$ cat config.mk
export PLATFORM = asap7
export DESIGN_NAME = multicycle_controller
export DESIGN_NICKNAME = d
export VERILOG_FILES = /design/src/rtl/multicycle_controller.sv
export SDC_FILE = /design/constraint.sdc
export NUM_CORES = 1
export LEC_CHECK = 0
export BUFFER_PORTS_ARGS = -buffer_cell BUFx2_ASAP7_75t_R
export CAP_MARGIN = 10
export CORE_MARGIN = 2
export CORE_UTILIZATION = 50
export CORNER = BC
export CTS_BUF_LIST = BUFx8_ASAP7_75t_R
export DETAILED_ROUTE_END_ITERATION = 6
export GPL_ROUTABILITY_DRIVEN = 0
export GPL_TIMING_DRIVEN = 0
export PLACE_DENSITY_LB_ADDON = 0.15
export SYNTH_ARGS = -nofsm -noshare
export SYNTH_HDL_FRONTEND = slang
export SYNTH_SLANG_ARGS = --single-unit
$ cat constraint.sdc
# times in ps, capacitances in fF
create_clock -name clk -period 207 [get_ports clk]
set_input_delay 41.4 -clock clk [delete_from_list [all_inputs] [get_ports clk]]
set_output_delay 41.4 -clock clk [all_outputs]
set_load 10 [all_outputs]
$ cat src/rtl/multicycle_controller.sv
// multicycle_controller: multi-cycle RV32I control FSM.
// Sequences FETCH/DECODE/EXECUTE/WB over a shared memory port with a ready
// handshake and a bounded wait-state timeout; drives datapath muxes/enables.
// Optional feature: define BRANCH_EN to accept beq/bne (opcode 1100011).
// Ports:
//   clk, rst            clock, asynchronous active-high reset
//   instruction         IR contents (valid from DECODE on)
//   zero                ALU zero flag (used in BRANCH)
//   mem_ready           memory completes the current access this cycle
//   mem_req, adr_src    memory request / address source (0 PC, 1 ALU-out)
//   ir_we, pc_we        IR / PC load enables
//   dmem_we, rf_we      memory write / register file write
//   sel_ext             000 I, 001 S, 010 B, 011 U, 100 J
//   sel_alu_src_a/b     ALU operand selects
//   sel_result          00 ALU-out, 01 mem data, 10 ALU result, 11 immediate
//   alu_control         {funct3,funct7[5]} style ALU code, 0000 ADD
//   state_o             current state (debug): 0 FETCH,1 DECODE,2 MEM_ADR,
//                       3 MEM_RD,4 MEM_WB,5 MEM_WR,6 EXEC_R,7 EXEC_I,
//                       8 ALU_WB,9 JAL,10 LUI,11 BRANCH,12 HALT
//   fault               sticky: 00 none, 01 illegal opcode, 10 memory timeout
module multicycle_controller #(
  parameter int unsigned MEM_TIMEOUT = 15,
  parameter int unsigned CNT_W       = 8
) (
  input  logic        clk,
  input  logic        rst,
  input  logic [31:0] instruction,
  input  logic        zero,
  input  logic        mem_ready,
  output logic        mem_req,
  output logic        adr_src,
  output logic        ir_we,
  output logic        pc_we,
  output logic        dmem_we,
  output logic        rf_we,
  output logic [2:0]  sel_ext,
  output logic [1:0]  sel_alu_src_a,
  output logic [1:0]  sel_alu_src_b,
  output logic [1:0]  sel_result,
  output logic [3:0]  alu_control,
  output logic [3:0]  state_o,
  output logic [1:0]  fault
);

  localparam logic [6:0] OP_LOAD  = 7'b0000011;
  localparam logic [6:0] OP_STORE = 7'b0100011;
  localparam logic [6:0] OP_R     = 7'b0110011;
  localparam logic [6:0] OP_I     = 7'b0010011;
  localparam logic [6:0] OP_JAL   = 7'b1101111;
  localparam logic [6:0] OP_LUI   = 7'b0110111;
`ifdef BRANCH_EN
  localparam logic [6:0] OP_BR    = 7'b1100011;
`endif

  typedef enum logic [3:0] {
    S_FETCH   = 4'd0,
    S_DECODE  = 4'd1,
    S_MEM_ADR = 4'd2,
    S_MEM_RD  = 4'd3,
    S_MEM_WB  = 4'd4,
    S_MEM_WR  = 4'd5,
    S_EXEC_R  = 4'd6,
    S_EXEC_I  = 4'd7,
    S_ALU_WB  = 4'd8,
    S_JAL     = 4'd9,
    S_LUI     = 4'd10,
`ifdef BRANCH_EN
    S_BRANCH  = 4'd11,
`endif
    S_HALT    = 4'd12
  } state_e;

  state_e           state_q, state_d;
  logic [CNT_W-1:0] wait_q, wait_d;
  logic [1:0]       fault_q, fault_d;

  logic [6:0] opcode;
  logic [2:0] funct3;
  logic       funct7_5;
  logic       unused_instr_bits;

  assign opcode   = instruction[6:0];
  assign funct3   = instruction[14:12];
  assign funct7_5 = instruction[30];
  assign unused_instr_bits = ^{instruction[31], instruction[29:15],
                               instruction[11:7], zero};

  // State, wait counter and sticky fault registers
  always_ff @(posedge clk or posedge rst) begin
    if (rst) begin
      state_q <= S_FETCH;
      wait_q  <= '0;
      fault_q <= 2'b00;
    end else begin
      state_q <= state_d;
      wait_q  <= wait_d;
      fault_q <= fault_d;
    end
  end

  // Next-state and datapath controls
  always_comb begin
    state_d       = state_q;
    fault_d       = fault_q;
    wait_d        = '0;
    mem_req       = 1'b0;
    adr_src       = 1'b0;
    ir_we         = 1'b0;
    pc_we         = 1'b0;
    dmem_we       = 1'b0;
    rf_we         = 1'b0;
    sel_ext       = 3'b000;
    sel_alu_src_a = 2'b00;
    sel_alu_src_b = 2'b00;
    sel_result    = 2'b00;
    alu_control   = 4'b0000;
    state_o       = state_q;
    fault         = fault_q;

    case (state_q)
      S_FETCH: begin
        mem_req       = 1'b1;
        sel_alu_src_b = 2'b10;
        sel_result    = 2'b10;
        if (mem_ready) begin
          ir_we   = 1'b1;
          pc_we   = 1'b1;
          state_d = S_DECODE;
        end
      end
      S_DECODE: begin
        // ALU-out captures PC+imm for a later jump/branch target
        sel_alu_src_a = 2'b01;
        sel_alu_src_b = 2'b01;
        sel_ext       = (opcode == OP_JAL) ? 3'b100 : 3'b010;
        case (opcode)
          OP_LOAD, OP_STORE: state_d = S_MEM_ADR;
          OP_R:              state_d = S_EXEC_R;
          OP_I:              state_d = S_EXEC_I;
          OP_JAL:            state_d = S_JAL;
          OP_LUI:            state_d = S_LUI;
`ifdef BRANCH_EN
          OP_BR:             state_d = S_BRANCH;
`endif
          default: begin
            state_d = S_HALT;
            fault_d = 2'b01;
          end
        endcase
      end
      S_MEM_ADR: begin
        sel_alu_src_a = 2'b10;
        sel_alu_src_b = 2'b01;
        sel_ext       = (opcode == OP_STORE) ? 3'b001 : 3'b000;
        state_d       = (opcode == OP_STORE) ? S_MEM_WR : S_MEM_RD;
      end
      S_MEM_RD: begin
        mem_req = 1'b1;
        adr_src = 1'b1;
        if (mem_ready) state_d = S_MEM_WB;
      end
      S_MEM_WB: begin
        rf_we      = 1'b1;
        sel_result = 2'b01;
        state_d    = S_FETCH;
      end
      S_MEM_WR: begin
        mem_req = 1'b1;
        adr_src = 1'b1;
        dmem_we = 1'b1;
        if (mem_ready) state_d = S_FETCH;
      end
      S_EXEC_R: begin
        sel_alu_src_a = 2'b10;
        alu_control   = {funct3, funct7_5};
        state_d       = S_ALU_WB;
      end
      S_EXEC_I: begin
        // funct7[5] only distinguishes srai from srli
        sel_alu_src_a = 2'b10;
        sel_alu_src_b = 2'b01;
        alu_control   = {funct3, (funct3 == 3'b101) ? funct7_5 : 1'b0};
        state_d       = S_ALU_WB;
      end
      S_ALU_WB: begin
        rf_we   = 1'b1;
        state_d = S_FETCH;
      end
      S_JAL: begin
        // PC takes the target held in ALU-out while the ALU forms old PC+4
        sel_alu_src_a = 2'b01;
        sel_alu_src_b = 2'b10;
        pc_we         = 1'b1;
        state_d       = S_ALU_WB;
      end
      S_LUI: begin
        rf_we      = 1'b1;
        sel_ext    = 3'b011;
        sel_result = 2'b11;
        state_d    = S_FETCH;
      end
`ifdef BRANCH_EN
      S_BRANCH: begin
        sel_alu_src_a = 2'b10;
        alu_control   = 4'b0001;
        state_d       = S_FETCH;
        case (funct3)
          3'b000:  pc_we = zero;
          3'b001:  pc_we = ~zero;
          default: begin
            state_d = S_HALT;
            fault_d = 2'b01;
          end
        endcase
      end
`endif
      S_HALT:  state_d = S_HALT;
      default: state_d = S_FETCH;
    endcase

    // Wait-state timeout; a completion on the last allowed cycle wins
    if (mem_req && !mem_ready) begin
      if (wait_q == CNT_W'(MEM_TIMEOUT - 1)) begin
        state_d = S_HALT;
        fault_d = 2'b10;
      end else begin
        wait_d = wait_q + CNT_W'(1);
      end
    end

    // Reset forces the port quiet immediately, not at the next edge
    if (rst) begin
      mem_req       = 1'b0;
      adr_src       = 1'b0;
      ir_we         = 1'b0;
      pc_we         = 1'b0;
      dmem_we       = 1'b0;
      rf_we         = 1'b0;
      sel_ext       = 3'b000;
      sel_alu_src_a = 2'b00;
      sel_alu_src_b = 2'b00;
      sel_result    = 2'b00;
      alu_control   = 4'b0000;
    end
  end

endmodule
# After elaboration in Yosys (flattened, before gate mapping)
# Index checks and enable logic that the tools add are counted.
totals:
  ram_bits: 0
  memories: 0
  latch_bits: 0
  rom_bits: 0
  output_inout_bits: 25
  elab_cells: 76
  register_bits: 14
  input_bits: 36
op_classes:
  n_eq_ne: 19
  addsub: 1
  reduce_logical: 13
  n_div: 0
  n_bitwise: 0
  multipliers: 0
  n_shift: 0
  mux: 40
  magnitude_cmp: 0
ops:
  columns: ["op", "n"]
  rows:
  - ["4-bit case mux with 7 select lines", 1]
  - ["4-bit two-way mux", 6]
  - ["7-bit by 6-bit == test with 1-bit output, second input constant", 3]
  - ["4-bit case mux with 5 select lines", 1]
  - ["4-bit by 3-bit == test with 1-bit output, second input constant", 4]
  - ["4-bit == test, second input constant", 4]
  - ["8-bit two-way mux", 2]
  - ["3-bit OR reduction", 5]
  - ["1-bit two-way mux", 14]
  - ["2-bit two-way mux", 7]
  - ["3-bit two-way mux", 3]
  - ["3-bit case mux with 3 select lines", 1]
  - ["8-bit by 1-bit adder with 8-bit output, second input constant", 1]
  - ["4-bit by 2-bit == test with 1-bit output, second input constant", 2]
  - ["8-bit by 4-bit == test with 1-bit output, second input constant", 1]
  - ["2-bit case mux with 2 select lines", 2]
  - ["4-bit case mux with 2 select lines", 1]
  - ["2-bit OR reduction", 4]
  - ["7-bit by 2-bit == test with 1-bit output, second input constant", 1]
  - ["7-bit by 5-bit == test with 1-bit output, second input constant", 1]
  - ["7-bit == test, second input constant", 1]
  - ["2-bit case mux with 3 select lines", 1]
  - ["6-bit OR reduction", 1]
  - ["4-bit by 1-bit == test with 1-bit output, second input constant", 1]
  - ["5 further kinds", 5]

# Longest topological paths before layout
# Gate-level depths: netlist of run 1.
logic_depth:
  word_depth: 6
  mapped_depth: 5
  ltp_nobuf: 5

# Least setup slack after synthesis of run 1
# Ideal clock, no wire load.
synth_timing:
  path_kind: "flip-flop to output port"
  from: "register state_q[3], in the netlist state_o[3]"
  to: "output sel_ext[1]"
  n_path_buf: 1
  t_required_ps: 165.6
  path_stages_with_launch: 6
  arrival_time_ps: 174.7
  slack_ps: -9.1
  cell_sequence: "DFFASRHQNx1 > BUFx2 > INVx2 > OR3x1 > OA33x2 > INVx1"
synth_between:
  elab_chain_cells: 3
  word_cells_on_any_way: 5
  classes_between: "eq/ne (3); mux (2)"
synth_rtl:
  columns: ["element", "line_no", "source"]
  rows:
  - ["start, declared", "73", "state_e state_q, state_d;"]
  - ["start signal, assigned", "95", "state_q <= state_d;"]
  - ["4-bit == test, or another cell as far along", "120", "case (state_q)"]
  - ["3-bit case mux with 3 select lines *", "120", null]
  - ["3-bit two-way mux *", "232", "if (rst) begin"]
  - ["end, declared", "36", "output logic [2:0] sel_ext,"]
# Mark *: on every way between the ends. The rest lies on a longest branch, timed or not.

# Worst setup path in the final report of run 1
layout_timing:
  from: "register state_q[2], in the netlist state_o[2]"
  to: "output rf_we"
layout_between:
  elab_chain_cells: 4
  word_cells_on_any_way: 6
  classes_between: "eq/ne (3); mux (2); reduce/logical (1)"
layout_rtl:
  columns: ["element", "line_no", "source"]
  rows:
  - ["4-bit == test / 4-bit by 3-bit == test with 1-bit output (equally long branches)", "120", null]
  - ["3-bit OR reduction (no line) *", null, null]
  - ["1-bit two-way mux *", "120", null]
  - ["1-bit two-way mux *", "232", null]
  - ["end, declared", "35", "output logic rf_we,"]
# Marks and branches as above.

==> out/qor.yml, run 1 <==
run_status:
  status: "complete, but fails checks"
  violations: "setup timing"
cells_and_area:
  fillers: 121
  nets: 265
  area_delta_synth_final_pct: 64.2
  antennaDiodeCount: 0
  drive_above_1_share_pct: 57.0
placed_design:
  pre_cts_ws_ps: -9.28
  dp_hpwl_um: 345
  port_buffers: 38
timing:
  maxSlewHeadroom_pct: 79.1
  setup-violations-final: 19
  slew_violations: 0
  hold_viol: 0
  rsz0062_at_grt: "true"
  fin_ws_ps: -22.1
  hold_ws_ps: 40.8
  clock.fmax_ghz: 4.36
  min_period_ps: 229
  fin_worst_skew_ps: 1.13
  tightestPinTransition_ps: 67.0
  min_period_over_period_pct: 111
hold_path:
  holdPathStages: 1
  hold_class: "flop to flop"
pwr:
  power.density_nw_per_um2: 28500
  swShare_pct: 42.3
  internal_power_w: 0.000474
  combPwrFrac_pct: 71.8
  p_seq_share_pct: 13.2
  clock_power_share_pct: 15.0
  p_leak_nw: 22.5
  ir_drop_uv: 21300
  switchingPower_w: 0.000348
synthesis:
  syn_inst: 146
  synthArstFlopShare_pct: 100
  yosysWarnings: 1
  yosysTopAreaCell: "DFFASRHQNx1"
  netlist_area_sq_um: 17.6
  synth_seq_cells: 14
  synth_area_leaders: "DFFASRHQNx1, AND3x1, AND2x2, OA211x2, AO21x1"
  synth_common_cells: "AND3x1, AND2x2, DFFASRHQNx1, INVx1"
  synth_cell_types: 30
  synth_top_area_share_pct: 30.2
  yosysMostFrequentCell: "AND3x1"
  seq_area_frac_synth_pct: 30.2
  synth.avg_cell_area_sq_um: 0.120
  ys.flop_type: "DFFASRHQNx1"
critical_path:
  cp-startpoint: "state_o[2]"
  r2r_cells: 7
  regToRegEndpoint: "state_o[1]"
  ff2ff_setup_slack_ps: 4
  path_class: "flop to primary output"
  cp-end-kind: "primary output"
  startpoint_type: "flop"
  crit_arrival_ps: 188
  crit_end: "rf_we"
  rr_startpoint: "state_o[0]"
  critPathRequiredTime_ps: 166
  crit_fanout: 6
detailed_routing:
  wl_um: 550
  avgViaCountPerCell: 6.53
  drtIter0Drc: 18
  drc: 0
  dr.pass1.iters: 4
  ant_nets: 0
  vias: 1762
  wl_per_cell_um: 2.04
run:
  maxCapViolCount: 0
global_route:
  overflow: 0
  grt_max_degree: 24
  grt_pass1_wl_um: 766
  grt_pass1_vias: 1559
  grt_use_total_pct: 5.82
floorplan:
  core_area_sq_um: 33.1
  core.rowCount: 21
  dieArea_sq_um: 98.5
  die_h_um: 9.93
  start_util_pct: 53.1
  num_io_pins: 61
  die_w_um: 9.93
cts:
  clock-root-buffer: "BUFx8"
  insertion_delay_ps: 33
  path_clk_slew_ps: 9
  cts_sinks: 14
  clockBufferDepth: 2
  numCtsBuffers: 3
  cts_tree: "done"
  htree_levels: 1
[layout by cell type, fill, tap and decap left out, drive strengths merged, types with 3 or more instances in the layout]
cell | Yosys | routed
BUF | 6 | 75
AND3 | 23 | 23
AND2 | 20 | 20
INV | 15 | 15
DFFASRHQN | 14 | 14
TIEHI | 1 | 14
AO21 | 8 | 8
NAND2 | 8 | 8
OA211 | 7 | 7
OA21 | 6 | 6
OR3 | 6 | 6
NOR2 | 6 | 6
AND4 | 5 | 5
XOR2 | 3 | 3
OR4 | 3 | 3
[timing repair]
| action | CTS | global route |
|---|---|---|
| setup buffers | 15 | 12 |
| setup endpoints to repair | 19 | 19 |
| gates resized for setup | 81 | 17 |
| hold buffers | 0 | 0 |
| pin swaps | 5 | 10 |
[worst min-delay path by stage]
| stage | to | startpoint | slack, ps |
|---|---|---|---|
| 6_report | fault[0] | fault[0] | 41 |
| 5_1_grt | fault[0] | fault[0] | 42 |
| 4_1_cts | fault[0] | fault[0] | 40 |
| 3_5_place_dp | fault[0] | fault[0] | 40 |
| 3_3_place_gp | fault[0] | fault[0] | 39 |
| 2_1_floorplan | fault[0] | fault[0] | 38 |
[logic make-up after synthesis]
group | share of synthesized area [%]
buffers and inverters | 6.47
and+or+nand+nor | 39.5
DFF | 30.2
other | 0.249
xor gates and xnor gates | 4.56
AOI/OAI and AO/OA | 19.0
[state kept, by name, indices dropped and copies added (netlist names)]
register,flops
wait_q,8
state_o,4
fault,2
[stage by stage]
step	setup TNS [ps]	total power, W	util [%]	instance area [sq um]	instances
floorplan	0	0.000433	-	18.2	159
global placement	-38.1	0.000493	67.0	22.1	239
detailed placement	-50.5	0.000496	67.0	22.1	239
CTS	-132	0.000742	80.9	26.7	258
global route	-265	0.000841	87.3	28.9	270
finish	-200	0.000821	87.3	28.9	270
[worst max-delay path: stages, from the launching register on]
cell         delay, ps
DFFASRHQNx1         50
BUFx3               23
INVx4                9
AND3x1              21
AO21x1              16
AND2x2              16
BUFx6f              16
[power by group through the flow]
stage / sequential [W] / combinational [W] / clock, W
after floorplan: 0.000108 / 0.000324 / 0
after global placement: 0.000111 / 0.000382 / 0
after detailed placement: 0.000111 / 0.000385 / 0
after CTS: 0.000107 / 0.000511 / 0.000123
after global routing: 0.000109 / 0.000604 / 0.000128
final: 0.000109 / 0.000590 / 0.000123
[metal layers]
metal / vias to the layer above / track usage [%] / routed length (um)
M7: - / 0 / 0
M6: 0 / 0 / 0
M5: 0 / 1.00 / 13
M4: 27 / 2.58 / 56
M3: 127 / 11.9 / 281
M2: 947 / 12.7 / 199
M1: 661 / - / -
[final cells by class]
type / count / area, sq um / area share [%]
Buffer: 6 / 0.919 / 3.18
Clock buffer: 4 / 0.700 / 2.43
Inverter: 15 / 0.787 / 2.73
Multi-Input combinational cell: 110 / 12.1 / 42.1
Sequential cell: 14 / 5.31 / 18.4
Tap cell: 42 / 1.22 / 4.24
Tie cell: 14 / 0.612 / 2.12
Timing Repair Buffer: 65 / 7.16 / 24.8
(Power assumes the default switching activity.)
==> run 2, diff against run 1 <==
--- a/config.mk
+++ b/config.mk
@@ -8,7 +8,7 @@
 export BUFFER_PORTS_ARGS = -buffer_cell BUFx2_ASAP7_75t_R
 export CAP_MARGIN = 10
 export CORE_MARGIN = 2
-export CORE_UTILIZATION = 50
+export CORE_UTILIZATION = 49
 export CORNER = BC
 export CTS_BUF_LIST = BUFx8_ASAP7_75t_R
 export DETAILED_ROUTE_END_ITERATION = 6
==> out/qor.yml, run 2 (same netlist as run 1, synthesis figures left out) <==
timing:
  maxSlewHeadroom_pct: 77.7
  min_period_over_period_pct: 112
  min_period_ps: 231
  clock.fmax_ghz: 4.32
  setup-violations-final: 19
  fin_ws_ps: -24.4
  rsz0062_at_grt: "true"
  fin_worst_skew_ps: 0.898
  setup_tns_ps: -246
  slew_violations: 0
  tightestPinTransition_ps: 71.5
  hold_viol: 0
global_route:
  overflow: 0
  grt_pass1_vias: 1596
  grt_pass1_wl_um: 764
  grt_use_total_pct: 5.88
  grt_max_degree: 24
floorplan:
  die_w_um: 9.99
  core.rowCount: 21
  dieArea_sq_um: 99.7
  core_area_sq_um: 33.4
  num_io_pins: 61
  start_util_pct: 52.6
  die_h_um: 9.99
detailed_routing:
  wl_um: 539
  wl_per_cell_um: 2.04
  drc: 0
  wl_m2_um: 157
  wl_m4_um: 73
  dr.pass1.iters: 3
  ant_nets: 0
  avgViaCountPerCell: 6.65
  m3_length_um: 290
  drtIter0Drc: 11
  vias: 1755
pwr:
  power.density_nw_per_um2: 27600
  p_leak_nw: 21.0
  ir_drop_uv: 16900
run:
  maxCapViolCount: 0
critical_path:
  startpoint_type: "flop"
  critPathRequiredTime_ps: 166
  path_class: "flop to primary output"
  crit_arrival_ps: 190
  cp-end-kind: "primary output"
  crit_fanout: 4
cells_and_area:
  regMostFlops: "wait_q"
  largest_register_ffs: 8
  nets: 259
  mostFrequentLayoutCells: "BUFx6f, AND3x1, BUFx2"
  layout_commonest_cell: "BUFx6f"
  final_util_pct: 83.0
  fillers: 142
  seq_area_sq_um: 5.31
  area_delta_synth_final_pct: 57.6
  drive_above_1_share_pct: 54.5
  antennaDiodeCount: 0
  final_cells: 264
  multi_input_area_sq_um: 11.8
cts:
  htree_levels: 1
  insertion_delay_ps: 33
  cts_tree: "done"
  clock-root-buffer: "BUFx8"
  clockBufferDepth: 2
  holdBufCountCts: 0
  path_clk_slew_ps: 10
  numCtsBuffers: 3
  cts_sinks: 14
run_status:
  violations: "setup timing"
  status: "complete, but fails checks"
placed_design:
  port_buffers: 38
  dp_hpwl_um: 342
  place_inst: 239
  pre_cts_ws_ps: -11.5
hold_path:
  hold_class: "flop to flop"
run 2: routing by layer:
| layer | GRT usage [%] | share of wire, % | vias to the layer above |
|---|---|---|---|
| M7 | 0 | 0 | - |
| M6 | 0 | 0 | 0 |
| M5 | 2.07 | 3.2 | 0 |
| M4 | 2.93 | 14 | 21 |
| M3 | 13.3 | 54 | 161 |
| M2 | 10.2 | 29 | 924 |
| M1 | - | - | 649 |
run 2: timing repair:
| item | CTS | global route |
|---|---|---|
| gates resized for setup | 65 | 28 |
| setup buffers | 10 | 9 |
| cloned | 1 | 1 |
| pin swaps | 5 | 6 |
| setup endpoints to repair | 19 | 21 |
run 2: power breakdown:
group / internal (W) / total (W) / switching (W)
sequential: 0.0000887 / 0.000106 / 0.0000177
combinational: 0.000258 / 0.000537 / 0.000279
clock: 0.0000870 / 0.000122 / 0.0000351
total: 0.000434 / 0.000765 / 0.000332
run 2: path summary, 6_finish.rpt:
kind | startpoint | to | slack [ps] | depth (start not counted)
worst max-delay path | state_o[1] | sel_alu_src_b[0] | -24 | 6
worst min-delay path | fault[0] | fault[0] | 41 | 1
worst max register to register | state_o[1] | state_o[0] | 0.8 | 7
worst min register to register | fault[0] | fault[0] | 41 | 1
max in group asynchronous | rst | fault[0] | 143 | 3
min in group asynchronous | rst | state_o[3] | 43 | 3
run 2: critical path, cell delays in order (launching register included):
cell	delay (ps)
DFFASRHQNx1	52
BUFx3	22
BUFx6f	14
OR3x1	23
OAI21x1	7
AND3x1	20
BUFx6f	17
run 2: final cells by class:
cell class                      instances  area share [%]
Sequential cell                        14            19.2
Inverter                               15            2.84
Buffer                                  6            2.79
Tie cell                               14            2.21
Clock buffer                            4            2.53
Multi-Input combinational cell        110            42.8
Tap cell                               42            4.42
Timing Repair Buffer                   59            23.3
run 2: per-stage QoR:
stage	instance area (sq um)	hold slack (ps)	power [W]
final	27.7	40.7	0.000765
after global routing	27.7	43.3	0.000784
after CTS	25.7	40.2	0.000704
after detailed placement	22.1	39.9	0.000495
after global placement	22.1	39.4	0.000493
after floorplan	18.2	38.2	0.000433
==> run 3, diff against run 2 <==
--- a/config.mk
+++ b/config.mk
@@ -15,6 +15,8 @@
 export GPL_ROUTABILITY_DRIVEN = 0
 export GPL_TIMING_DRIVEN = 0
 export PLACE_DENSITY_LB_ADDON = 0.15
+export SETUP_SLACK_MARGIN = 15.0
+export SLEW_MARGIN = 20
 export SYNTH_ARGS = -nofsm -noshare
 export SYNTH_HDL_FRONTEND = slang
 export SYNTH_SLANG_ARGS = --single-unit
==> out/qor.yml, run 3 (same netlist as run 1, synthesis figures left out) <==
run_status:
  status: "complete, but fails checks"
  violations: "setup timing"
critical_path:
  ff2ff_setup_slack_ps: 11
  critPathRequiredTime_ps: 166
  startpoint_type: "flop"
  worst_path_largest_cell_delay_ps: 57
  crit_arrival_ps: 195
  crit_fanout: 5
  crit_slowest_cell: "DFFASRHQNx1"
  path_class: "flop to primary output"
  crit_chain: "BUFx3, INVx4, AND3x1, AO21x1, AND2x2, BUFx6f"
  cp-end-kind: "primary output"
cells_and_area:
  largest_register_ffs: 8
  area_delta_synth_final_pct: 64.6
  antennaDiodeCount: 0
  fillers: 123
  nets: 264
  layout_commonest_cell: "BUFx6f"
  final_area_sq_um: 28.9
  mostFrequentLayoutCells: "BUFx6f, BUFx3, BUFx2"
  drive_above_1_share_pct: 57.3
  regMostFlops: "wait_q"
floorplan:
  die_w_um: 9.99
  die_h_um: 9.99
  core.rowCount: 21
  core_area_sq_um: 33.4
  dieArea_sq_um: 99.7
  start_util_pct: 52.6
  num_io_pins: 61
pwr:
  swShare_pct: 42.6
  power.density_nw_per_um2: 28300
  switchingPower_w: 0.000349
  ir_drop_uv: 19200
  internal_power_w: 0.000469
  power_w: 0.000818
  clock_power_share_pct: 14.9
  p_leak_nw: 22.7
  p_seq_share_pct: 12.3
  combPwrFrac_pct: 72.7
cts:
  holdBufCountCts: 0
  path_clk_slew_ps: 10
  cts_tree: "done"
  clockBufferDepth: 2
  cts_sinks: 14
  numCtsBuffers: 3
  htree_levels: 1
  clock-root-buffer: "BUFx8"
  insertion_delay_ps: 32
timing:
  fin_ws_ps: -29.1
  tightestPinTransition_ps: 75.1
  min_period_ps: 236
  setup-violations-final: 19
  clock.fmax_ghz: 4.24
  min_period_over_period_pct: 114
  hold_ws_ps: 44.2
  maxSlewHeadroom_pct: 76.5
  hold_viol: 0
  rsz0062_at_grt: "true"
  slew_violations: 0
  fin_worst_skew_ps: 0.962
detailed_routing:
  wl_m4_um: 73
  vias: 1856
  wl_per_cell_um: 2.25
  drtIter0Drc: 20
  m3_length_um: 325
  wl_um: 605
  ant_nets: 0
  dr.pass1.iters: 4
  wl_m2_um: 180
  avgViaCountPerCell: 6.90
  top_layer: "M5"
  drc: 0
hold_path:
  hold_class: "primary input to asynchronous set/reset pin"
placed_design:
  port_buffers: 38
  placedInstanceArea_sq_um: 22.4
  dp_hpwl_um: 338
global_route:
  grt_max_degree: 24
  grt_use_total_pct: 5.77
  overflow: 0
  grt_pass1_vias: 1613
  grt_pass1_wl_um: 767
run:
  maxCapViolCount: 0
## run 3: final cells by class
cell class,count,area (sq um),area share (%)
multi-input cells,110,12.0,41.5
tie cells,14,0.612,2.12
well taps,42,1.22,4.23
plain buffers,6,0.919,3.18
flip-flops and latches,14,5.31,18.3
inverters,15,0.773,2.67
repair buffers,64,7.39,25.6
clock buffers,4,0.700,2.42
## run 3: per-stage QoR
step	setup TNS, ps	std cells	setup slack (ps)	utilization [%]
after floorplan	0	159	8.75	-
after global placement	-39.9	239	-10.1	67.0
after detailed placement	-50.2	239	-10.6	67.0
after CTS	-223	258	-22.1	78.5
after global routing	-377	269	-30.9	86.7
final	-329	269	-29.1	86.7
## run 3: timing repair
action | in CTS | in global routing
pin swaps | 4 | 10
gates resized for setup | 65 | 31
cloned | 1 | 1
setup buffers | 14 | 10
endpoints found under the setup margin | 20 | 20
## run 3: per-layer routing
layer,GRT usage [%],up-vias
M2,10.9,983
M4,2.08,37
M5,2.07,0
M6,0,0
M3,12.8,177
M1,-,659
M7,0,-
## run 3: worst max-delay path: cells and delay by family, from the launching register on
family                 cells  cell delay [ps]
buffers and inverters      3               49
AOI/OAI and AO/OA          1               16
DFF                        1               57
and+or+nand+nor            2               37
## run 3: final timing paths
kind | start | cells past startpoint | to
setup / recovery | state_o[2] | 6 | rf_we
hold / removal | rst | 3 | state_o[3]
min in group clk | fault[0] | 1 | fault[0]
hold reg to reg | fault[0] | 1 | fault[0]
setup reg to reg | state_o[2] | 6 | state_o[0]
max in group asynchronous | rst | 3 | fault[0]
## run 3: power groups by stage
stage	sequential, W	combinational, W	clock (W)
2_1_floorplan	0.000109	0.000327	0
3_3_place_gp	0.000111	0.000385	0
3_5_place_dp	0.000112	0.000387	0
4_1_cts	0.000100	0.000507	0.000122
5_1_grt	0.000102	0.000606	0.000127
6_report	0.000101	0.000595	0.000122
